### src/rtl/rvc_pkg.sv
// Shared constants and types for the RV32C compressor/packer.
package rvc_pkg;
  localparam logic [6:0] OP_IMM = 7'b0010011;
  localparam logic [6:0] OP     = 7'b0110011;
  localparam logic [6:0] LOAD   = 7'b0000011;
  localparam logic [6:0] STORE  = 7'b0100011;
  localparam logic [6:0] JALR   = 7'b1100111;

  localparam logic [2:0] F3_ADD = 3'b000;
  localparam logic [2:0] F3_SLL = 3'b001;
  localparam logic [2:0] F3_W   = 3'b010;
  localparam logic [2:0] F3_XOR = 3'b100;
  localparam logic [2:0] F3_OR  = 3'b110;
  localparam logic [2:0] F3_AND = 3'b111;

  localparam logic [6:0] F7_BASE = 7'b0000000;
  localparam logic [6:0] F7_SUB  = 7'b0100000;

  localparam logic [1:0] Q0 = 2'b00;
  localparam logic [1:0] Q1 = 2'b01;
  localparam logic [1:0] Q2 = 2'b10;

  localparam logic [15:0] C_NOP = 16'h0001;

  typedef enum logic {ST_RUN, ST_PAD} state_e;

  // Registers reachable by the 3-bit rd'/rs' fields (x8..x15)
  function automatic logic is_creg(input logic [4:0] r);
    return r[4:3] == 2'b01;
  endfunction
endpackage

### src/rtl/rvc_compressor.sv
// Combinational RV32I -> RVC mapper. CA-format ops (c.sub/xor/or/and)
// are included only when RVC_CA_EN is defined.
module rvc_compressor
  import rvc_pkg::*;
(
  input  logic [31:0] instr_i,
  output logic        cmp_ok_o,
  output logic [15:0] c16_o
);
  logic [6:0]  opc, f7;
  logic [4:0]  rd, rs1, rs2;
  logic [2:0]  f3;
  logic [11:0] immi, imms;
  logic        fits6;

  assign opc   = instr_i[6:0];
  assign rd    = instr_i[11:7];
  assign f3    = instr_i[14:12];
  assign rs1   = instr_i[19:15];
  assign rs2   = instr_i[24:20];
  assign f7    = instr_i[31:25];
  assign immi  = instr_i[31:20];
  assign imms  = {instr_i[31:25], instr_i[11:7]};
  assign fits6 = (immi[11:5] == 7'h00) || (immi[11:5] == 7'h7F);

  always_comb begin
    cmp_ok_o = 1'b0;
    c16_o    = C_NOP;
    if (instr_i[1:0] == 2'b11) begin
      case (opc)
        OP_IMM: begin
          if (f3 == F3_ADD) begin
            if (rd == 5'd0 && rs1 == 5'd0 && immi == 12'd0) begin
              cmp_ok_o = 1'b1;
              c16_o    = C_NOP;
            end else if (rd != 5'd0 && fits6 && rs1 == rd && immi != 12'd0) begin
              cmp_ok_o = 1'b1;
              c16_o    = {3'b000, immi[5], rd, immi[4:0], Q1};
            end else if (rd != 5'd0 && fits6 && rs1 == 5'd0) begin
              cmp_ok_o = 1'b1;
              c16_o    = {3'b010, immi[5], rd, immi[4:0], Q1};
            end
          end else if (f3 == F3_SLL && f7 == F7_BASE && rd != 5'd0 && rd == rs1 && rs2 != 5'd0) begin
            cmp_ok_o = 1'b1;
            c16_o    = {3'b000, 1'b0, rd, rs2, Q2};
          end
        end
        OP: begin
          if (f3 == F3_ADD && f7 == F7_BASE && rd != 5'd0 && rs2 != 5'd0) begin
            if (rs1 == rd) begin
              cmp_ok_o = 1'b1;
              c16_o    = {4'b1001, rd, rs2, Q2};
            end else if (rs1 == 5'd0) begin
              cmp_ok_o = 1'b1;
              c16_o    = {4'b1000, rd, rs2, Q2};
            end
          end
`ifdef RVC_CA_EN
          if (is_creg(rd) && rd == rs1 && is_creg(rs2)) begin
            if (f3 == F3_ADD && f7 == F7_SUB) begin
              cmp_ok_o = 1'b1;
              c16_o    = {6'b100011, rd[2:0], 2'b00, rs2[2:0], Q1};
            end else if (f7 == F7_BASE && f3 == F3_XOR) begin
              cmp_ok_o = 1'b1;
              c16_o    = {6'b100011, rd[2:0], 2'b01, rs2[2:0], Q1};
            end else if (f7 == F7_BASE && f3 == F3_OR) begin
              cmp_ok_o = 1'b1;
              c16_o    = {6'b100011, rd[2:0], 2'b10, rs2[2:0], Q1};
            end else if (f7 == F7_BASE && f3 == F3_AND) begin
              cmp_ok_o = 1'b1;
              c16_o    = {6'b100011, rd[2:0], 2'b11, rs2[2:0], Q1};
            end
          end
`endif
        end
        JALR: begin
          if (f3 == F3_ADD && immi == 12'd0 && rs1 != 5'd0) begin
            if (rd == 5'd0) begin
              cmp_ok_o = 1'b1;
              c16_o    = {4'b1000, rs1, 5'd0, Q2};
            end else if (rd == 5'd1) begin
              cmp_ok_o = 1'b1;
              c16_o    = {4'b1001, rs1, 5'd0, Q2};
            end
          end
        end
        LOAD: begin
          if (f3 == F3_W && immi[1:0] == 2'b00) begin
            if (is_creg(rd) && is_creg(rs1) && immi[11:7] == 5'd0) begin
              cmp_ok_o = 1'b1;
              c16_o    = {3'b010, immi[5:3], rs1[2:0], immi[2], immi[6], rd[2:0], Q0};
            end else if (rs1 == 5'd2 && rd != 5'd0 && immi[11:8] == 4'd0) begin
              cmp_ok_o = 1'b1;
              c16_o    = {3'b010, immi[5], rd, immi[4:2], immi[7:6], Q2};
            end
          end
        end
        STORE: begin
          if (f3 == F3_W && imms[1:0] == 2'b00) begin
            if (is_creg(rs2) && is_creg(rs1) && imms[11:7] == 5'd0) begin
              cmp_ok_o = 1'b1;
              c16_o    = {3'b110, imms[5:3], rs1[2:0], imms[2], imms[6], rs2[2:0], Q0};
            end else if (rs1 == 5'd2 && imms[11:8] == 4'd0) begin
              cmp_ok_o = 1'b1;
              c16_o    = {3'b110, imms[5:2], imms[7:6], rs2, Q2};
            end
          end
        end
        default: ;
      endcase
    end
  end
endmodule

### src/rtl/rvc_compress_packer.sv
// Streaming RVC compressor and little-endian halfword packer.
// Optional CA-format compression via RVC_CA_EN (see rvc_compressor).
module rvc_compress_packer
  import rvc_pkg::*;
(
  input  logic        clk,
  input  logic        rst_n,
  input  logic        in_valid,
  output logic        in_ready,
  input  logic [31:0] in_instr,
  input  logic        in_last,
  output logic        out_valid,
  input  logic        out_ready,
  output logic [31:0] out_word,
  output logic        out_cmp
);
  state_e      state_q;
  logic [15:0] pend_q, pend_q_d;
  logic        pend_v_q, pend_v_d;
  logic [31:0] out_word_q, emit_word;
  logic        out_valid_q, out_cmp_q, emit;
  logic        cmp_ok, acc, slot_free;
  logic [15:0] c16;

  rvc_compressor u_cmp (
    .instr_i  (in_instr),
    .cmp_ok_o (cmp_ok),
    .c16_o    (c16)
  );

  assign slot_free = !out_valid_q || out_ready;
  assign in_ready  = (state_q == ST_RUN) && slot_free;
  assign acc       = in_valid && in_ready;
  assign out_valid = out_valid_q;
  assign out_word  = out_word_q;
  assign out_cmp   = out_cmp_q;

  always_comb begin
    emit      = 1'b0;
    emit_word = in_instr;
    pend_q_d  = pend_q;
    pend_v_d  = pend_v_q;
    if (cmp_ok) begin
      if (!pend_v_q) begin
        pend_q_d = c16;
        pend_v_d = 1'b1;
      end else begin
        emit      = 1'b1;
        emit_word = {c16, pend_q};
        pend_v_d  = 1'b0;
      end
    end else if (!pend_v_q) begin
      emit = 1'b1;
    end else begin
      // Straddling word: low half completes this word, high half waits
      emit      = 1'b1;
      emit_word = {in_instr[15:0], pend_q};
      pend_q_d  = in_instr[31:16];
    end
  end

  always_ff @(posedge clk or negedge rst_n) begin
    if (!rst_n) begin
      state_q     <= ST_RUN;
      pend_q      <= '0;
      pend_v_q    <= 1'b0;
      out_word_q  <= '0;
      out_valid_q <= 1'b0;
      out_cmp_q   <= 1'b0;
    end else begin
      out_cmp_q <= 1'b0;
      if (out_valid_q && out_ready) out_valid_q <= 1'b0;
      case (state_q)
        ST_RUN: if (acc) begin
          out_cmp_q <= cmp_ok;
          pend_q    <= pend_q_d;
          pend_v_q  <= pend_v_d;
          if (emit) begin
            out_word_q  <= emit_word;
            out_valid_q <= 1'b1;
          end
          if (in_last && pend_v_d) state_q <= ST_PAD;
        end
        ST_PAD: if (slot_free) begin
          out_word_q  <= {C_NOP, pend_q};
          out_valid_q <= 1'b1;
          pend_v_q    <= 1'b0;
          state_q     <= ST_RUN;
        end
        default: state_q <= ST_RUN;
      endcase
    end
  end
endmodule

### config.mk
export PLATFORM = asap7
export DESIGN_NAME = rvc_compress_packer
export DESIGN_NICKNAME = d
export VERILOG_FILES = /design/src/rtl/rvc_pkg.sv /design/src/rtl/rvc_compressor.sv /design/src/rtl/rvc_compress_packer.sv
export SDC_FILE = /design/constraint.sdc
export NUM_CORES = 1
export LEC_CHECK = 0
export ABC_AREA = 1
export BUFFER_PORTS_ARGS = -buffer_cell BUFx2_ASAP7_75t_R
export CAP_MARGIN = 15
export CORE_MARGIN = 1
export CORE_UTILIZATION = 60
export CORNER = BC
export DETAILED_ROUTE_END_ITERATION = 16
export GPL_TIMING_DRIVEN = 0
export PLACE_DENSITY = 0.83
export SYNTH_ARGS = -nofsm -noshare
export SYNTH_HDL_FRONTEND = slang
export SYNTH_HIERARCHICAL = 1
export SYNTH_MINIMUM_KEEP_SIZE = 0
export SYNTH_SLANG_ARGS = --single-unit
### constraint.sdc
# times in ps, capacitances in fF
create_clock -name clk -period 678 [get_ports clk]
set_input_delay 203.4 -clock clk [delete_from_list [all_inputs] [get_ports clk]]
set_output_delay 203.4 -clock clk [all_outputs]
set_load 1 [all_outputs]
### asap7_excerpts/config.mk
# Excerpt of asap7/config.mk
# The design's config.mk overrides what is set with ?=.
export DONT_USE_CELLS          = *x1p*_ASAP7* *xp*_ASAP7*
export DONT_USE_CELLS          += SDF* ICG*
export IO_PLACER_H             ?= M4
export IO_PLACER_V             ?= M5
export PLACE_DENSITY ?= 0.60
export MIN_ROUTING_LAYER       ?= M2
export MIN_CLK_ROUTING_LAYER   ?= M4
export MAX_ROUTING_LAYER       ?= M7
### asap7_excerpts/tech.lef
# Excerpt of asap7/lef/asap7_tech_1x_201209.lef
LAYER M1
  TYPE ROUTING ;
  DIRECTION VERTICAL ;
  PITCH 0.036 ;
  WIDTH 0.018 ;
END M1
LAYER M2
  TYPE ROUTING ;
  DIRECTION HORIZONTAL ;
  WIDTH 0.018 ;
  PITCH 0.045 0.036 ;
END M2
LAYER M3
  TYPE ROUTING ;
  DIRECTION VERTICAL ;
  PITCH 0.036 ;
  WIDTH 0.018 ;
END M3
LAYER M4
  TYPE ROUTING ;
  DIRECTION HORIZONTAL ;
  PITCH 0.048 ;
  WIDTH 0.024 ;
END M4
LAYER M5
  TYPE ROUTING ;
  DIRECTION VERTICAL ;
  PITCH 0.048 ;
  WIDTH 0.024 ;
END M5
LAYER M6
  TYPE ROUTING ;
  DIRECTION HORIZONTAL ;
  PITCH 0.064 ;
  WIDTH 0.032 ;
END M6
LAYER M7
  TYPE ROUTING ;
  DIRECTION VERTICAL ;
  PITCH 0.064 ;
  WIDTH 0.032 ;
  TYPE ROUTING ;
  DIRECTION VERTICAL ;
END M7
# Excerpt of asap7/lef/asap7sc7p5t_28_R_1x_220121a.lef
SITE asap7sc7p5t
  CLASS CORE ;
  SIZE 0.054 BY 0.270 ;
END asap7sc7p5t
### asap7_excerpts/setRC.tcl
# Excerpt of asap7/setRC.tcl
# kohm/um and fF/um, for estimates until the routed wires are extracted.
set_layer_rc -layer M2 -resistance 4.62311E-02 -capacitance 1.84542E-01
set_layer_rc -layer M3 -resistance 3.63251E-02 -capacitance 1.53955E-01
set_layer_rc -layer M4 -resistance 2.03083E-02 -capacitance 1.89434E-01
set_layer_rc -layer M5 -resistance 1.93005E-02 -capacitance 1.71593E-01
set_layer_rc -layer M6 -resistance 1.18619E-02 -capacitance 1.76146E-01
set_layer_rc -layer M7 -resistance 1.25311E-02 -capacitance 1.47030E-01
set_wire_rc -signal -resistance 3.23151E-02 -capacitance 1.73323E-01
set_wire_rc -clock -resistance 5.13971E-02 -capacitance 1.44549E-01
### asap7_excerpts/cells.lib
/* Parts of the Liberty data used for synthesis and timing (excerpt, values as in the source). It
   holds, for a selection of cell families, the type with the most total area after synthesis (run
   1). Some cells of the worst setup path after synthesis (run 1) are included. Delay tables are
   given for some arcs of that path, cut to the rows and columns near its slews and loads. Of an
   arc's conditions, only those that set its delay on the path are kept. All files have the units
   and conditions of the first. Everything else is left out. */
/* asap7/lib/NLDM/asap7sc7p5t_INVBUF_RVT_FF_nldm_220122.lib.gz */
library (asap7sc7p5t_INVBUF_RVT_FF_nldm_211120) {
  delay_model : table_lookup;
  capacitive_load_unit (1,ff);
  leakage_power_unit : "1pW";
  time_unit : "1ps";
  voltage_unit : "1V";
  nom_temperature : 0;
  nom_voltage : 0.77;
  operating_conditions (PVT_0P77V_0C) {
    process : 1;
    temperature : 0;
    voltage : 0.77;
  }
  lu_table_template (delay_template_7x7_x1) {
    variable_1 : input_net_transition;
    variable_2 : total_output_net_capacitance;
  }
  cell (BUFx12f_ASAP7_75t_R) {
    area : 0.26244;
    pin (Y) {
      direction : output;
      function : "A";
      timing () {
        related_pin : "A";
        timing_sense : positive_unate;
        timing_type : combinational;
        cell_rise (delay_template_7x7_x1) {
          index_1 ("40, 80, 160");
          index_2 ("5.76, 11.52, 23.04");
          values ( \
            "19.1883, 21.0962, 24.3763", \
            "23.5832, 25.5927, 28.9187", \
            "29.0419, 31.2327, 34.75" \
          );
        }
      }
    }
    pin (A) {
      direction : input;
      capacitance : 2.60175;
      rise_capacitance : 2.60175;
      fall_capacitance : 2.59691;
    }
  }
  cell (BUFx6f_ASAP7_75t_R) {
    area : 0.1458;
    pin (Y) {
      direction : output;
      function : "A";
      timing () {
        related_pin : "A";
        timing_sense : positive_unate;
        timing_type : combinational;
        cell_rise (delay_template_7x7_x1) {
          index_1 ("5, 10");
          index_2 ("5.76, 11.52");
          values ( \
            "12.8783, 15.8158", \
            "14.4453, 17.3573" \
          );
        }
      }
    }
    pin (A) {
      direction : input;
      capacitance : 1.33316;
      rise_capacitance : 1.33316;
      fall_capacitance : 1.32962;
    }
  }
}
/* asap7/lib/NLDM/asap7sc7p5t_OA_RVT_FF_nldm_211120.lib.gz */
library (asap7sc7p5t_OA_RVT_FF_nldm_211120) {
  cell (OAI21x1_ASAP7_75t_R) {
    area : 0.11664;
    leakage_power () {
      value : 91.5746;
    }
    pin (Y) {
      direction : output;
      function : "(!A1 * !A2) + (!B)";
    }
    pin (A1) {
      direction : input;
      capacitance : 1.23921;
      rise_capacitance : 1.23921;
      fall_capacitance : 1.22492;
    }
    pin (A2) {
      direction : input;
      capacitance : 1.07892;
      rise_capacitance : 1.07761;
      fall_capacitance : 1.07892;
    }
    pin (B) {
      direction : input;
      capacitance : 1.37889;
      rise_capacitance : 1.37827;
      fall_capacitance : 1.37889;
    }
  }
}
/* asap7/lib/NLDM/asap7sc7p5t_SIMPLE_RVT_FF_nldm_211120.lib.gz */
library (asap7sc7p5t_SIMPLE_RVT_FF_nldm_250407) {
  lu_table_template (delay_template_7x7) {
    variable_1 : input_net_transition;
    variable_2 : total_output_net_capacitance;
  }
  cell (AND2x2_ASAP7_75t_R) {
    area : 0.08748;
    pin (Y) {
      direction : output;
      function : "(A * B)";
      timing () {
        related_pin : "A";
        timing_sense : positive_unate;
        timing_type : combinational;
        cell_rise (delay_template_7x7) {
          index_1 ("20, 40");
          index_2 ("1.44, 2.88");
          values ( \
            "17.3846, 19.9057", \
            "19.8962, 22.4671" \
          );
        }
      }
    }
    pin (A) {
      direction : input;
      capacitance : 0.565527;
      rise_capacitance : 0.565527;
      fall_capacitance : 0.554236;
    }
    pin (B) {
      direction : input;
      capacitance : 0.577011;
      rise_capacitance : 0.576139;
      fall_capacitance : 0.577011;
    }
  }
  cell (NAND2x1_ASAP7_75t_R) {
    area : 0.08748;
    cell_leakage_power : 73.0228;
    leakage_power () {
      value : 73.0228;
    }
    pin (Y) {
      direction : output;
      function : "(!A) + (!B)";
    }
    pin (A) {
      direction : input;
      capacitance : 1.07898;
      rise_capacitance : 1.07898;
      fall_capacitance : 1.04531;
    }
    pin (B) {
      direction : input;
      capacitance : 1.08055;
      rise_capacitance : 1.07894;
      fall_capacitance : 1.08055;
    }
  }
  cell (NAND2x2_ASAP7_75t_R) {
    area : 0.1458;
    pin (Y) {
      direction : output;
      function : "(!A) + (!B)";
      timing () {
        related_pin : "B";
        timing_sense : negative_unate;
        timing_type : combinational;
        cell_fall (delay_template_7x7) {
          index_1 ("10, 20, 40");
          index_2 ("1.44, 2.88");
          values ( \
            "6.33679, 8.18775", \
            "7.66387, 10.1078", \
            "9.16517, 12.4305" \
          );
        }
      }
    }
    pin (A) {
      direction : input;
      capacitance : 2.09909;
      rise_capacitance : 2.09909;
      fall_capacitance : 2.03619;
    }
    pin (B) {
      direction : input;
      capacitance : 2.22176;
      rise_capacitance : 2.21795;
      fall_capacitance : 2.22176;
    }
  }
  cell (NOR2x1_ASAP7_75t_R) {
    area : 0.08748;
    cell_leakage_power : 45.8729;
    leakage_power () {
      value : 45.8729;
    }
    pin (Y) {
      direction : output;
      function : "(!A * !B)";
    }
    pin (A) {
      direction : input;
      capacitance : 1.08944;
      rise_capacitance : 1.05275;
      fall_capacitance : 1.08944;
    }
    pin (B) {
      direction : input;
      capacitance : 1.10419;
      rise_capacitance : 1.10419;
      fall_capacitance : 1.10223;
    }
  }
  cell (NOR2x2_ASAP7_75t_R) {
    area : 0.1458;
    pin (Y) {
      direction : output;
      function : "(!A * !B)";
      timing () {
        related_pin : "A";
        timing_sense : negative_unate;
        timing_type : combinational;
        cell_fall (delay_template_7x7) {
          index_1 ("5, 10");
          index_2 ("1.44, 2.88");
          values ( \
            "6.93264, 8.73211", \
            "8.44666, 10.2645" \
          );
        }
      }
    }
    pin (A) {
      direction : input;
      capacitance : 2.10831;
      rise_capacitance : 2.03878;
      fall_capacitance : 2.10831;
    }
    pin (B) {
      direction : input;
      capacitance : 2.22658;
      rise_capacitance : 2.22658;
      fall_capacitance : 2.22236;
    }
  }
  cell (XNOR2x2_ASAP7_75t_R) {
    area : 0.16038;
    pin (Y) {
      direction : output;
      function : "(A * B) + (!A * !B)";
      timing () {
        related_pin : "B";
        timing_sense : positive_unate;
        timing_type : combinational;
        when : "A";
        cell_fall (delay_template_7x7) {
          index_1 ("10, 20, 40");
          index_2 ("2.88, 5.76, 11.52, 23.04");
          values ( \
            "22.1997, 26.4508, 33.8155, 47.5385", \
            "24.3224, 28.5867, 35.9604, 49.671", \
            "27.9874, 32.3153, 39.7537, 53.5082" \
          );
        }
      }
    }
    pin (A) {
      direction : input;
      capacitance : 1.08224;
      rise_capacitance : 1.07583;
      fall_capacitance : 1.08224;
    }
    pin (B) {
      direction : input;
      capacitance : 1.01434;
      rise_capacitance : 1.01434;
      fall_capacitance : 0.918217;
    }
  }
}
/* asap7/lib/NLDM/asap7sc7p5t_SEQ_RVT_FF_nldm_220123.lib */
library (asap7sc7p5t_SEQ_RVT_FF_nldm_220123) {
  cell (DFFASRHQNx1_ASAP7_75t_R) {
    area : 0.37908;
    leakage_power () {
      value : 190.671;
    }
    pin (QN) {
      direction : output;
      function : "IQN";
    }
    pin (CLK) {
      direction : input;
      capacitance : 0.503152;
      rise_capacitance : 0.503152;
      fall_capacitance : 0.502958;
    }
    pin (D) {
      direction : input;
      capacitance : 0.623429;
      rise_capacitance : 0.623429;
      fall_capacitance : 0.620511;
    }
    pin (RESETN) {
      direction : input;
      capacitance : 0.802909;
      rise_capacitance : 0.802909;
      fall_capacitance : 0.800303;
    }
    pin (SETN) {
      direction : input;
      capacitance : 1.16446;
      rise_capacitance : 1.16211;
      fall_capacitance : 1.16446;
    }
    ff (IQN,IQNN) {
      clear : "!SETN";
      clocked_on : "CLK";
      next_state : "!D";
      preset : "!RESETN";
    }
  }
}
======== After elaboration in Yosys (flattened, before gate mapping) ========
Cells that the tools add are included.
W data, S select, Z words.
word-level totals
  word-level logic and storage cells ...... 141
  output and inout port bits .............. 35
  RAM bits ................................ 0
  latch bits .............................. 0
  input bits .............................. 37
  memory bits (read-only) ................. 0
  memories kept ........................... 0
  register bits ........................... 52
operators by class
  $lt $le $gt $ge ......................... 0
  eq/ne operators ......................... 20
  shift-type cells ........................ 0
  divide/modulo/power cells ............... 0
  multiply operators ...................... 0
  bitwise logic cells ..................... 1
  reduce and logical (&&, ||, !) cells .... 48
  $add $sub $neg .......................... 0
  mux-type cells .......................... 66
operators by type and width
  operator              count
  $mux W16              18
  $mux W32              6
  $pmux W16 S5          1
  $pmux W32 S2          1
  $mux W1               33
  $mux W15              2
  $logic_and A1 B1 Y1   28
  $logic_not A5 Y1      3
  $reduce_bool A5 Y1    3
  $eq A7 B6 Y1 const B  2
  $eq A7 B7 Y1 const B  2
  $logic_not A12 Y1     1
  $mux W12              1
  $reduce_bool A12 Y1   1
  $eq A5 B5 Y1          2
  $eq A7 B2 Y1 const B  1
  $eq A7 B5 Y1 const B  1
  $logic_not A7 Y1      1
  $eq A2 B1 Y1 const B  3
  $ne A2 B2 Y1 const B  3
  $pmux W1 S2           3
  $eq A5 B1 Y1 const B  1
  $eq A5 B2 Y1 const B  1
  $pmux W1 S5           1
  other kinds (14)      16

======== Depth between registers and ports, before layout ========
Gate-level depths: netlist (run 1).
  depth in word-level cells ............... 15
  mapped depth ............................ 17
  gate-level depth less buffers ........... 15

======== Modules after synthesis ========
The synthesis (run 1) kept the hierarchy.
modules (own cells, without submodules)
  module               cells each  times used  area each (um^2)  seq. area each (um^2)
  rvc_compress_packer  408         1           53.042            19.712
  rvc_compressor       227         1           22.716            0.000

======== Least setup slack after synthesis (run 1) ========
Ideal clock, no wire load.
  path type ............................... input to register
  start point ............................. in in_instr[18]
  end point ............................... reg pend_q[1]
  stages .................................. 16
  slack ................................... 201.8 ps
  arrival time ............................ 461.1 ps
  library setup time ...................... 15.0 ps
  path buffers ............................ 3
  required time ........................... 663.0 ps
  cell sequence ........................... BUFx6f NOR2x2 NAND2x2 NOR2x1 NAND2x1 NOR2x2 NAND2x2 AND2x2 AND3x1 NAND3x1 BUFx6f XNOR2x2 NAND2x2 BUFx12f NAND2x2 NAND2x2
between the ends
  cells in the longest elaborated chain, start to end .. 10
  elaborated cells on any way between the ends .. 59
  classes of those cells .................. 5 x eq/ne; 35 x mux; 19 x reduce/logical
RTL lines
  what                                                                        RTL line                                                          RTL
  start: declaration                                                          rvc_compress_packer.sv:10                                         input logic [31:0] in_instr,
  $eq A5 B2 Y1, or another cell as far along                                  rvc_compressor.sv:92, rvc_compressor.sv:103
  $logic_and A1 B1 Y1 (on tied branches)                                      rvc_compressor.sv:92, rvc_compressor.sv:36, rvc_compressor.sv:39
  $logic_and A1 B1 Y1, or another cell as far along                           rvc_compressor.sv:92                                              end else if (rs1 == 5'd2 && rd != 5'd0 && immi[11:8] == 4'd0) begin
  $mux W1 (on tied branches)                                                  rvc_compressor.sv:92, rvc_compressor.sv:36
  $mux W1 (on tied branches)                                                  rvc_compressor.sv:89, rvc_compressor.sv:33
  $mux W1 (on tied branches)                                                  rvc_compressor.sv:88, rvc_compressor.sv:32
  $pmux W1 S5 *                                                               rvc_compressor.sv:30                                              case (opc)
  $mux W1 *                                                                   rvc_compressor.sv:29                                              if (instr_i[1:0] == 2'b11) begin
  net cmp_ok                                                                  rvc_compress_packer.sv:22                                         logic cmp_ok, acc, slot_free;
  $ne A2 B2 Y1 (no source line) / $reduce_bool A2 Y1 (equally long branches)  n/a
  $reduce_and A4 Y1 (no source line)                                          n/a
  end signal: assignment                                                      rvc_compress_packer.sv:76                                         pend_q <= pend_q_d;
  end: declaration                                                            rvc_compress_packer.sv:18                                         logic [15:0] pend_q, pend_q_d;
Mark *: on every way through the listed nets, which the timed path passes. The rest lies on a longest branch. The select of a mux whose other input is x is not followed.
A chain may end at the register's enable or synchronous reset.

======== Final worst setup path (run 1) ========
  start point ............................. in in_instr[30]
  end point ............................... reg pend_q[5]
between the ends
  cells in the longest elaborated chain, start to end .. 12
  elaborated cells on any way between the ends .. 60
  classes of those cells .................. 2 x eq/ne; 32 x mux; 26 x reduce/logical
RTL lines
  what                                                                        RTL line                                                          RTL
  $eq A7 B7 Y1 / $logic_not A7 Y1 (equally long branches)                     rvc_compressor.sv:24, rvc_compressor.sv:43, rvc_compressor.sv:49
  $logic_or A1 B1 Y1                                                          rvc_compressor.sv:24                                              assign fits6 = (immi[11:5] == 7'h00) || (immi[11:5] == 7'h7F);
  $logic_and A1 B1 Y1                                                         rvc_compressor.sv:36, rvc_compressor.sv:39
  $logic_and A1 B1 Y1 (on tied branches)                                      rvc_compressor.sv:39, rvc_compressor.sv:36
  $mux W1 / $logic_and A1 B1 Y1 (equally long branches)                       rvc_compressor.sv:39, rvc_compressor.sv:36
  $mux W1                                                                     rvc_compressor.sv:36                                              end else if (rd != 5'd0 && fits6 && rs1 == rd && immi != 12'd0) begin
  $mux W1                                                                     rvc_compressor.sv:33                                              if (rd == 5'd0 && rs1 == 5'd0 && immi == 12'd0) begin
  $mux W1                                                                     rvc_compressor.sv:32                                              if (f3 == F3_ADD) begin
  $pmux W1 S5 *                                                               rvc_compressor.sv:30
  $mux W1 *                                                                   rvc_compressor.sv:29
  net cmp_ok                                                                  rvc_compress_packer.sv:22
  $ne A2 B2 Y1 (no source line) / $reduce_bool A2 Y1 (equally long branches)  n/a
  $reduce_and A4 Y1 (no source line)                                          n/a
Marks and branches as above.

======== Cells and area after synthesis (run 1), for the excerpt's cell types ========
instances and area
  cell              count  area (um^2)
  DFFASRHQNx1       52     19.712
  OAI21x1           114    13.297
  NAND2x1           87     7.611
  NOR2x1            64     5.599
  NAND2x2           25     3.645
  AND2x2            29     2.537
  NOR2x2            17     2.479
  BUFx6f            5      0.729
  XNOR2x2           4      0.642
  BUFx12f           1      0.262
  other types (20)  237    19.246
  total             635    75.758

======== Slew, load and delay along the worst setup path after synthesis (run 1) ========
Ideal clock, no wire load.
start of the path
  path type ............................... input to register
  arrival at the input port ............... 203.4 ps
arcs
  cell     pins    edge in and out  input slew (ps)  output load (fF)  arc delay (ps)
  BUFx6f   A -> Y  rise -> rise     0.0              6.19              11.5
  NOR2x2   A -> Y  rise -> fall     9.5              2.04              9.1
  NAND2x2  A -> Y  fall -> rise     10.1             3.33              12.0
  NOR2x1   B -> Y  rise -> fall     15.5             2.16              12.3
  NAND2x1  B -> Y  fall -> rise     15.1             3.44              17.1
  NOR2x2   B -> Y  rise -> fall     27.6             3.32              13.5
  NAND2x2  B -> Y  fall -> rise     16.5             5.82              16.3
  AND2x2   A -> Y  rise -> rise     25.0             1.73              18.5
  AND3x1   A -> Y  rise -> rise     10.1             1.42              19.8
  NAND3x1  A -> Y  rise -> fall     13.8             1.33              8.7
  BUFx6f   A -> Y  fall -> fall     12.7             9.25              17.5
  XNOR2x2  B -> Y  fall -> fall     11.3             10.43             32.7
  NAND2x2  A -> Y  fall -> rise     30.2             11.23             29.7
  BUFx12f  A -> Y  rise -> rise     41.9             20.20             23.8
  NAND2x2  B -> Y  rise -> fall     16.3             2.22              8.4
  NAND2x2  B -> Y  fall -> rise     10.6             0.62              6.8
at the end point
  arrival time ............................ 461.1 ps
  required time ........................... 663.0 ps
  slack ................................... 201.8 ps

==> impl_metrics.env, run 1 <==
export IMPL_synth_area_sq_um=75.8
export IMPL_path_clk_slew_ps=21
export IMPL_ios=72
export IMPL_ant_nets=0
export IMPL_n_fill_cell=694
export IMPL_postCtsHoldBufs=0
export IMPL_ys_warn_count=33
export IMPL_rsz0062_at_grt="no"
export IMPL_syn2layout_area_growth_pct=13.9
export IMPL_min_period_ps=486
export IMPL_arrival_ps=517
export IMPL_finalMaxSlewViolations=0
export IMPL_layout_nets=801
export IMPL_fin_cells=847
export IMPL_hp_class="register to register"
export IMPL_cts_setup_buffers=0
export IMPL_min_from="out_word[30]$_DFFE_PN0P_"
export IMPL_layout_common_cells="OAI21x1 (114), INVx1 (110), BUFx2 (90), NAND2x1 (87), NOR2x1 (64)"
export IMPL_grt_pass1_vias=5441
export IMPL_grt_total_usage_pct=11.4
export IMPL_clock_skew_ps=3.65
export IMPL_maxCapViolations=0
export IMPL_via_per_inst=6.57
export IMPL_final_common_cell="OAI21x1"
export IMPL_drtPass1Iterations=4
export IMPL_cts_resized_gates=0
export IMPL_rows=41
export IMPL_peakVddDrop_v=0.00507
export IMPL_fin_crit_sh_pct=71.7
export IMPL_seq_area_sq_um=19.7
export IMPL_root_buffer="BUFx4"
export IMPL_final_hold_violation_count=0
export IMPL_insertion_delay_ps=45
export IMPL_gr_total_overflow=0
export IMPL_leakage_uw=0.0464
export IMPL_route_detailed_drc=0
export IMPL_worst_ep_required_time_ps=709
export IMPL_critical_path_startpoint="in_instr[30]"
export IMPL_die_area_sq_um=175
export IMPL_setup_viol=0
export IMPL_ys_types=30
export IMPL_die_h_um=13.2
export IMPL_io_buffers=71
export IMPL_startpoint_type="primary input"
export IMPL_vias=5562
export IMPL_core_sq_um=124
export IMPL_crit_type="primary input to register"
export IMPL_routabilityCongestion=0.581
export IMPL_slew_headroom_pct=42.9
export IMPL_grt_start_max_net_pins=53
export IMPL_setup_tns_final_ps=0
export IMPL_power_uw=511
export IMPL_cts_tree="built"
export IMPL_initial_core_util_pct=61.2
export IMPL_tightest_slew_ps=183
export IMPL_dp_cells=839
export IMPL_post_drt_wl_per_cell_um=1.89
export IMPL_timing_fmax_mhz=2060
export IMPL_drt_total_wl_mm=1.60
export IMPL_drive_gt1_share_pct=25.8
export IMPL_dp_hpwl_mm=1.37
export IMPL_syn_inst=635
export IMPL_p_per_area_nw_per_um2=5930
export IMPL_postSynthAreaPerCell_sq_um=0.119
export IMPL_clockBufferDepth=2
export IMPL_grt_first_pass_wirelength_mm=2.59
export IMPL_htree_levels=2
export IMPL_die_w_um=13.2
export IMPL_crit_fanout=10
export IMPL_synth_seq_cells=52
export IMPL_status="completed"
export IMPL_cts_buffers=5
export IMPL_antenna_cells=0
export IMPL_ys_seq_area_share_pct=26.0
export IMPL_fin_util_pct=69.8
export IMPL_cts_sinks=52
export IMPL_cp_end_kind="register"
export IMPL_drt_iter0_markers=118
export IMPL_rr_startpoint="out_valid$_DFF_PN0_"
export IMPL_multi_input_area_sq_um=48.0
## metrics by stage
stage                     hold WS [ps]  setup slack (ps)  area (sq um)
after floorplan                   45.4               202          78.0
after global placement            44.3               155          85.6
after detailed placement          44.8               150          85.6
after CTS                         44.9               197          86.3
after global routing              46.3               183          86.3
final                             44.5               192          86.3
## registers in the layout, summed over array words and instances (netlist names)
signal     flops
out_word      32
pend_q        16
out_cmp        1
out_valid      1
pend_v_q       1
state_q        1
## worst max-delay path: stages
cell and delay, ps:
BUFx2 17, NOR2x1 15, NAND2x2 17, INVx1 18, NAND2x1 23, NOR2x2 14
NAND2x2 18, AND2x2 19, AND3x1 21, NAND3x1 10, BUFx6f 18, XNOR2x2 33
NAND2x2 34, BUFx12f 24, NAND2x2 9, NAND2x2 7
## logic make-up after synthesis
| family | after synthesis | synth area share (%) |
|---|---|---|
| compound gates | 157 | 23.6 |
| xor+xnor | 7 | 1.48 |
| simple gates | 271 | 38.2 |
| other cells | 2 | 0.115 |
| flops | 52 | 26.0 |
| buf+inv | 146 | 10.5 |
## where the power goes
| group | internal, uW | switching (uW) | leakage [uW] |
|---|---|---|---|
| sequential | 163 | 18.1 | 0.00593 |
| clock | 21.8 | 39.0 | 0.000554 |
| combinational | 103 | 167 | 0.0399 |
## layer usage
layer  vias to the layer above  wire length (um)  global-route usage (%)  share of wire [%]
M4                          53               155                    2.50                9.7
M7                           -                 0                       0                  0
M5                           0                51                    2.91                3.2
M6                           0                 0                       0                  0
M1                        2175                 -                       -                  -
M3                         337               830                    24.8                 52
M2                        2997               559                    25.2                 35
## worst paths after layout
kind / endpoint / slack [ps] / depth (start not counted)
min in group asynchronous: out_word[15]$_DFFE_PN0P_ / 184 / 1
max: pend_q[5]$_DFFE_PN0P_ / 192 / 16
max reg2reg: pend_q[5]$_DFFE_PN0P_ / 466 / 6
min reg2reg: out_word[30]$_DFFE_PN0P_ / 45 / 3
min: out_word[30]$_DFFE_PN0P_ / 45 / 3
max in group asynchronous: out_word[18]$_DFFE_PN0P_ / 454 / 1
## Yosys cell counts
cell type,number,area (sq um)
AND2x2,29,2.54
AND3x1,7,0.612
AND4x1,1,0.102
AO21x1,19,1.66
AOI21x1,15,1.75
AOI22x1,3,0.437
BUFx12f,1,0.262
BUFx2,18,1.31
BUFx3,5,0.437
BUFx6f,5,0.729
DFFASRHQNx1,52,19.7
INVx1,110,4.81
INVx2,5,0.292
INVx3,2,0.146
NAND2x1,87,7.61
NAND2x2,25,3.65
NAND3x1,34,5.45
NOR2x1,64,5.60
NOR2x2,17,2.48
NOR3x1,4,0.642
OA21x2,3,0.306
OA22x2,1,0.146
OAI21x1,114,13.3
OAI22x1,2,0.292
OR3x1,2,0.175
OR4x1,1,0.102
TIEHIx1,1,0.0437
TIELOx1,1,0.0437
XNOR2x2,4,0.642
XOR2x2,3,0.481
## layout make-up
class,instances,area share (%)
tie,53,2.69
tap,82,2.77
inverter,117,6.08
multi-input combinational,435,55.6
timing repair buffer,71,6.00
clock buffer,6,0.676
sequential,52,22.8
clock inverter,2,0.203
buffer,29,3.18
(Power assumes the default switching activity.)
==> run 2, diff against run 1 <==
CORE_UTILIZATION = 54   (was 60)
PLACE_DENSITY = 0.79   (was 0.83)
clock period = 390 ps   (was 678 ps; I/O delays follow)
==> run 2 against run 1 <==
  * Worst hold slack got worse by 0.060 ps
  * Combinational power rose by 74%
  * Worst setup slack got worse by 180 ps
  * Flip-flop and latch count did not move
  * Final area rose by 0.64%
  * Utilization fell by 6.2 points
  * Die area rose by 9.4%
  * Via count fell by 1.8%
  * Register-to-register slack got worse by 280 ps
  * Largest power group unchanged
==> impl_metrics.env, run 2 (same netlist as run 1, synthesis figures left out) <==
export IMPL_fin_crit_sh_pct=96.6
export IMPL_final_hold_violation_count=0
export IMPL_finalMaxSlewViolations=0
export IMPL_power_frac_comb_pct=52.2
export IMPL_maxCapViolations=0
export IMPL_clkPwrFrac_pct=12.9
export IMPL_grt_total_usage_pct=10.2
export IMPL_final_common_cell="OAI21x1"
export IMPL_ant_nets=0
export IMPL_sequentialPowerShare_pct=34.9
export IMPL_ios=72
export IMPL_dp_cells=843
export IMPL_core_sq_um=137
export IMPL_route_detailed_drc=0
export IMPL_min_period_ps=377
export IMPL_routabilityCongestion=0.577
export IMPL_die_w_um=13.8
export IMPL_cp_end_kind="register"
export IMPL_post_drt_wl_per_cell_um=1.86
export IMPL_initial_core_util_pct=55.4
export IMPL_layout_nets=802
export IMPL_io_buffers=71
export IMPL_layout_common_cells="OAI21x1 (114), INVx1 (110), BUFx2 (87), NAND2x1 (85), NOR2x1 (64)"
export IMPL_hp_class="register to register"
export IMPL_swShare_pct=42.7
export IMPL_timing_fmax_mhz=2650
export IMPL_fin_cells=852
export IMPL_cts_tree="built"
export IMPL_drt_iter0_markers=59
export IMPL_peakVddDrop_v=0.00361
export IMPL_clockBufferDepth=2
export IMPL_grt_first_pass_wirelength_mm=2.55
export IMPL_syn2layout_area_growth_pct=14.7
export IMPL_crit_fanout=10
export IMPL_cts_sinks=52
export IMPL_die_h_um=13.8
export IMPL_path_clk_slew_ps=21
export IMPL_tightest_slew_ps=181
export IMPL_slew_headroom_pct=43.4
export IMPL_crit_type="primary input to register"
export IMPL_antenna_cells=0
export IMPL_grt_start_max_net_pins=53
export IMPL_grt_pass1_vias=5226
export IMPL_drtPass1Iterations=2
export IMPL_drt_total_wl_mm=1.58
export IMPL_gr_total_overflow=0
export IMPL_fin_util_pct=63.6
export IMPL_worst_ep_required_time_ps=420
export IMPL_rsz0062_at_grt="no"
export IMPL_die_area_sq_um=192
export IMPL_p_per_area_nw_per_um2=10300
export IMPL_htree_levels=2
export IMPL_largest_reg_flops=32
export IMPL_startpoint_type="primary input"
export IMPL_via_per_inst=6.41
export IMPL_leakage_uw=0.0471
export IMPL_clock_skew_ps=3.05
export IMPL_drive_gt1_share_pct=26.1
export IMPL_vias=5460
export IMPL_p_int_uw=515
export IMPL_dp_hpwl_mm=1.35
export IMPL_arrival_ps=406
export IMPL_root_buffer="BUFx4"
export IMPL_power_switching_uw=384
export IMPL_setup_viol=0
export IMPL_insertion_delay_ps=44
export IMPL_rows=43
export IMPL_status="completed"
export IMPL_cts_buffers=5
## run 2: changes by cell type in the layout (fill, tap and decap cells not counted)
cell     delta
BUFx12      +1
NAND2x1     -2
NAND2x2     +2
INVx5       -1
BUFx6f      +1
BUFx2       -3
BUFx3       +3
## run 2: layer usage
metal | routed length [um] | global-route usage (%) | up-vias | share of wire [%]
M1 | - | - | 2177 | -
M7 | 0 | 0 | - | 0
M3 | 850 | 22.7 | 276 | 54
M6 | 0 | 0 | 0 | 0
M4 | 131 | 1.67 | 41 | 8.3
M2 | 560 | 22.7 | 2966 | 35
M5 | 39 | 2.26 | 0 | 2.5
## run 2: repair_timing
item                                    4_1_cts  5_1_grt
hold buffers                                  0        0
setup buffers                                 1        0
endpoints found under the setup margin        8       17
resized for setup                             0        5
pin swaps                                     1        0
## run 2: power by group through the flow
stage / logic, uW / clock network [uW] / registers (uW)
2_1_floorplan: 367 / 0 / 316
3_5_place_dp: 470 / 0 / 320
6_report: 469 / 116 / 313
4_1_cts: 472 / 118 / 314
3_3_place_gp: 462 / 0 / 319
5_1_grt: 493 / 123 / 317
## run 2: area by class of cell
class	instances	area, sq um
Timing Repair Buffer	72	5.32
Clock buffer	7	0.816
Multi-Input combinational cell	435	48.1
Tie cell	53	2.32
Clock inverter	1	0.0729
Inverter	117	5.25
Buffer	29	2.78
Tap cell	86	2.51
Sequential cell	52	19.7
Fill cell	720	49.8
## run 2: path summary, 6_finish.rpt
kind,start,slack (ps),to,depth (start not counted)
setup / recovery,in_instr[30],13,pend_q[4]$_DFFE_PN0P_,16
hold / removal,out_word[30]$_DFFE_PN0P_,44,out_word[30]$_DFFE_PN0P_,3
setup reg to reg,state_q$_DFF_PN0_,191,pend_q[4]$_DFFE_PN0P_,5
hold reg to reg,out_word[30]$_DFFE_PN0P_,44,out_word[30]$_DFFE_PN0P_,3
max in group asynchronous,rst_n,250,out_word[28]$_DFFE_PN0P_,1
min in group asynchronous,rst_n,96,out_word[31]$_DFFE_PN0P_,1
## run 2: worst max-delay path, stage by stage
cell     delay [ps]
BUFx2            17
NOR2x1           15
NAND2x2          17
INVx1            18
NAND2x1          23
NOR2x2           14
NAND2x2          18
AND2x2           19
AND3x1           20
NAND3x1           9
BUFx6f           18
XNOR2x2          34
NAND2x2          19
BUFx12f          20
NAND2x2          10
NAND2x2           7
## run 2: stage by stage
stage	power [uW]	setup TNS [ps]	area (sq um)	hold WS (ps)	worst slack [ps]
finish	899	0	86.9	44.4	13.3
CTS	904	0	86.7	44.9	7.90
global placement	781	-1462	85.7	44.3	-43.5
global route	934	0	86.9	46.4	1.85
floorplan	683	0	78.0	45.4	0.249
detailed placement	790	-1663	85.7	44.7	-48.0
==> run 3, diff against run 2 <==
ABC_AREA = 0   (was 1)
CORE_MARGIN = 1.2   (was 1)
CORE_UTILIZATION = 52   (was 54)
==> run 3 against run 2 <==
  * Global-route usage down 0.058 points
  * Critical path depth is 3 lower
  * Final cell count fell by 24%
  * Register-to-register slack got worse by 3 ps
  * Synthesized cell count fell by 30%
  * Worst hold slack lost 6.1 ps
  * Largest power group is now sequential cells
==> impl_metrics.env, run 3 <==
export IMPL_reg2reg_depth=5
export IMPL_synth_top_cell_area_share_pct=34.9
export IMPL_synth_area_sq_um=56.5
export IMPL_syn2layout_area_growth_pct=18.4
export IMPL_synth_comb_area_leader="compound AO/OA/AOI/OAI gates"
export IMPL_routabilityCongestion=0.602
export IMPL_ys_warn_count=33
export IMPL_cts_resized_gates=0
export IMPL_rsz0062_at_grt="no"
export IMPL_r2r_end="out_word[28]$_DFFE_PN0P_"
export IMPL_setup_ws_ps=2.47
export IMPL_holdPathEnd="out_word[29]$_DFFE_PN0P_"
export IMPL_p_per_area_nw_per_um2=6040
export IMPL_leakage_uw=0.0394
export IMPL_die_w_um=12.8
export IMPL_fin_crit_sh_pct=99.4
export IMPL_crit_fanout=10
export IMPL_synth_xor_area_share_pct=0.877
export IMPL_clock_skew_ps=5.50
export IMPL_clockBufferDepth=2
export IMPL_path_clk_slew_ps=37
export IMPL_min_from="out_word[29]$_DFFE_PN0P_"
export IMPL_drtPass1Iterations=4
export IMPL_arrival_ps=418
export IMPL_crit_type="primary input to register"
export IMPL_cts_setup_buffers=0
export IMPL_postSynthAreaPerCell_sq_um=0.128
export IMPL_grt_pass1_vias=4401
export IMPL_grt_total_usage_pct=10.2
export IMPL_synth_adder_area_share_pct=0
export IMPL_grt_start_max_net_pins=53
export IMPL_ys_seq_area_share_pct=34.9
export IMPL_synth_simple_area_share_pct=23.3
export IMPL_ys_types=40
export IMPL_status="completed"
export IMPL_finalMaxSlewViolations=0
export IMPL_synth_common_cells="INVx1 (82), DFFASRHQNx1 (52), OA211x2 (51), AOI21x1 (35), NAND2x1 (24)"
export IMPL_synth_flop_cell="DFFASRHQNx1"
export IMPL_cts_tree="built"
export IMPL_dp_slack_ps=-37.0
export IMPL_core_sq_um=106
export IMPL_htree_levels=2
export IMPL_drt_total_wl_mm=1.37
export IMPL_rows=38
export IMPL_yosys_area_top_type="DFFASRHQNx1"
export IMPL_die_h_um=12.8
export IMPL_design_area_sq_um=67.0
export IMPL_grt_first_pass_wirelength_mm=2.17
export IMPL_drive_gt1_share_pct=35.4
export IMPL_min_period_ps=388
export IMPL_drt_iter0_markers=169
export IMPL_layout_nets=609
export IMPL_maxCapViolations=0
export IMPL_setup_viol=0
export IMPL_dp_hpwl_mm=1.13
export IMPL_yosysMostFrequentCell="INVx1"
export IMPL_gr_total_overflow=0
export IMPL_layout_common_cells="BUFx2 (91), INVx1 (82), DFFASRHQNx1 (52), TIEHIx1 (52), OA211x2 (51)"
export IMPL_largest_reg_flops=32
export IMPL_via_per_inst=7.57
export IMPL_hp_class="register to register"
export IMPL_root_buffer="BUFx2"
export IMPL_synth_seq_cells=52
export IMPL_min_path_cells=1
export IMPL_timing_fmax_mhz=2580
export IMPL_initial_core_util_pct=53.1
export IMPL_peakVddDrop_v=0.00261
export IMPL_startpoint_type="primary input"
export IMPL_synthArstFlopShare_pct=100
export IMPL_ant_nets=0
export IMPL_slew_headroom_pct=45.6
export IMPL_rrSetupSlack_ps=188
export IMPL_vias=4913
export IMPL_synth_compound_area_share_pct=30.3
export IMPL_ios=72
export IMPL_place_area_sq_um=66.3
export IMPL_cts_sinks=52
export IMPL_tightest_slew_ps=174
export IMPL_final_hold_violation_count=0
export IMPL_fin_util_pct=62.9
export IMPL_insertion_delay_ps=45
export IMPL_final_common_cell="BUFx2"
export IMPL_cts_buffers=5
export IMPL_postCtsHoldBufs=0
export IMPL_post_drt_wl_per_cell_um=2.11
export IMPL_route_detailed_drc=0
export IMPL_antenna_cells=0
export IMPL_setup_tns_final_ps=0
export IMPL_cp_end_kind="register"
export IMPL_syn_inst=443
export IMPL_io_buffers=71
export IMPL_synthTopCellsByArea="DFFASRHQNx1 (35%), OA211x2 (11%), AOI21x1 (7.2%)"
export IMPL_die_area_sq_um=165
export IMPL_rr_startpoint="state_q$_DFF_PN0_"
export IMPL_worst_ep_required_time_ps=420
==> run 3: changes by cell type in the layout (fill, tap and decap cells not counted), sizes merged, moves of 7 or more <==
cell   change
OR4       +24
INV       -33
AND5       +7
NAND3     -33
AO222      +7
NAND2     -88
AOI21     +20
NOR2      -65
AND2       -8
OR5       +12
OAI21     -97
OA211     +51
==> run 3: critical path, stage by stage <==
cell and delay, ps:
BUFx2 19, OR5x1 37, BUFx6f 17, AND2x4 15, AND5x1 19, OA21x2 20
OR3x1 22, OR5x1 28, BUFx6f 18, AO221x1 30, BUFx2 27, OR4x1 34
OAI21x1 8
==> run 3: metal layers <==
metal,GRT usage (%),routed length [um],vias to the layer above
M3,21.9,698,419
M1,-,-,1790
M6,0,0,0
M4,3.00,163,51
M5,2.37,41,0
M2,22.1,462,2653
M7,0,0,-
==> run 3: area by class of cell <==
cell class	count	area [sq um]
tie cells	53	2.32
repair buffers	71	5.18
clock buffers	5	0.365
well taps	76	2.22
flip-flops and latches	52	19.7
clock inverters	3	0.262
fillers	606	39.4
plain buffers	27	2.43
inverters	82	3.59
multi-input cells	280	30.9
==> run 3: logic make-up after synthesis <==
| group | Yosys count |
|---|---|
| buffers and inverters | 109 |
| AO/OA/AOI/OAI | 145 |
| AND/OR/NAND/NOR | 132 |
| other | 2 |
| flip-flops | 52 |
| XOR/XNOR | 3 |
==> run 3: how the worst max path moves through the flow <==
stage	startpoint	end	slack (ps)	depth (start not counted)
finish	in_instr[11]	out_word[31]$_DFFE_PN0P_	2	13
global route	in_instr[11]	out_word[25]$_DFFE_PN0P_	2	13
CTS	in_instr[11]	out_word[31]$_DFFE_PN0P_	9	13
detailed placement	in_instr[11]	out_word[31]$_DFFE_PN0P_	-37	13
global placement	in_instr[11]	out_word[25]$_DFFE_PN0P_	-36	13
floorplan	in_instr[11]	pend_q[0]$_DFFE_PN0P_	0.2	13
==> run 3: per-stage QoR <==
step	hold WS (ps)	cells	total power [uW]
floorplan	36.9	494	267
global placement	37.9	641	315
detailed placement	38.0	641	317
CTS	38.4	649	405
global route	39.2	649	418
finish	38.3	649	404
==> run 3: power breakdown <==
group / total, uW / leakage, uW / switching [uW] / internal [uW]
logic: 111 / 0.0327 / 61.9 / 49.3
registers: 200 / 0.00632 / 13.2 / 187
clock network: 93.0 / 0.000413 / 69.4 / 23.6
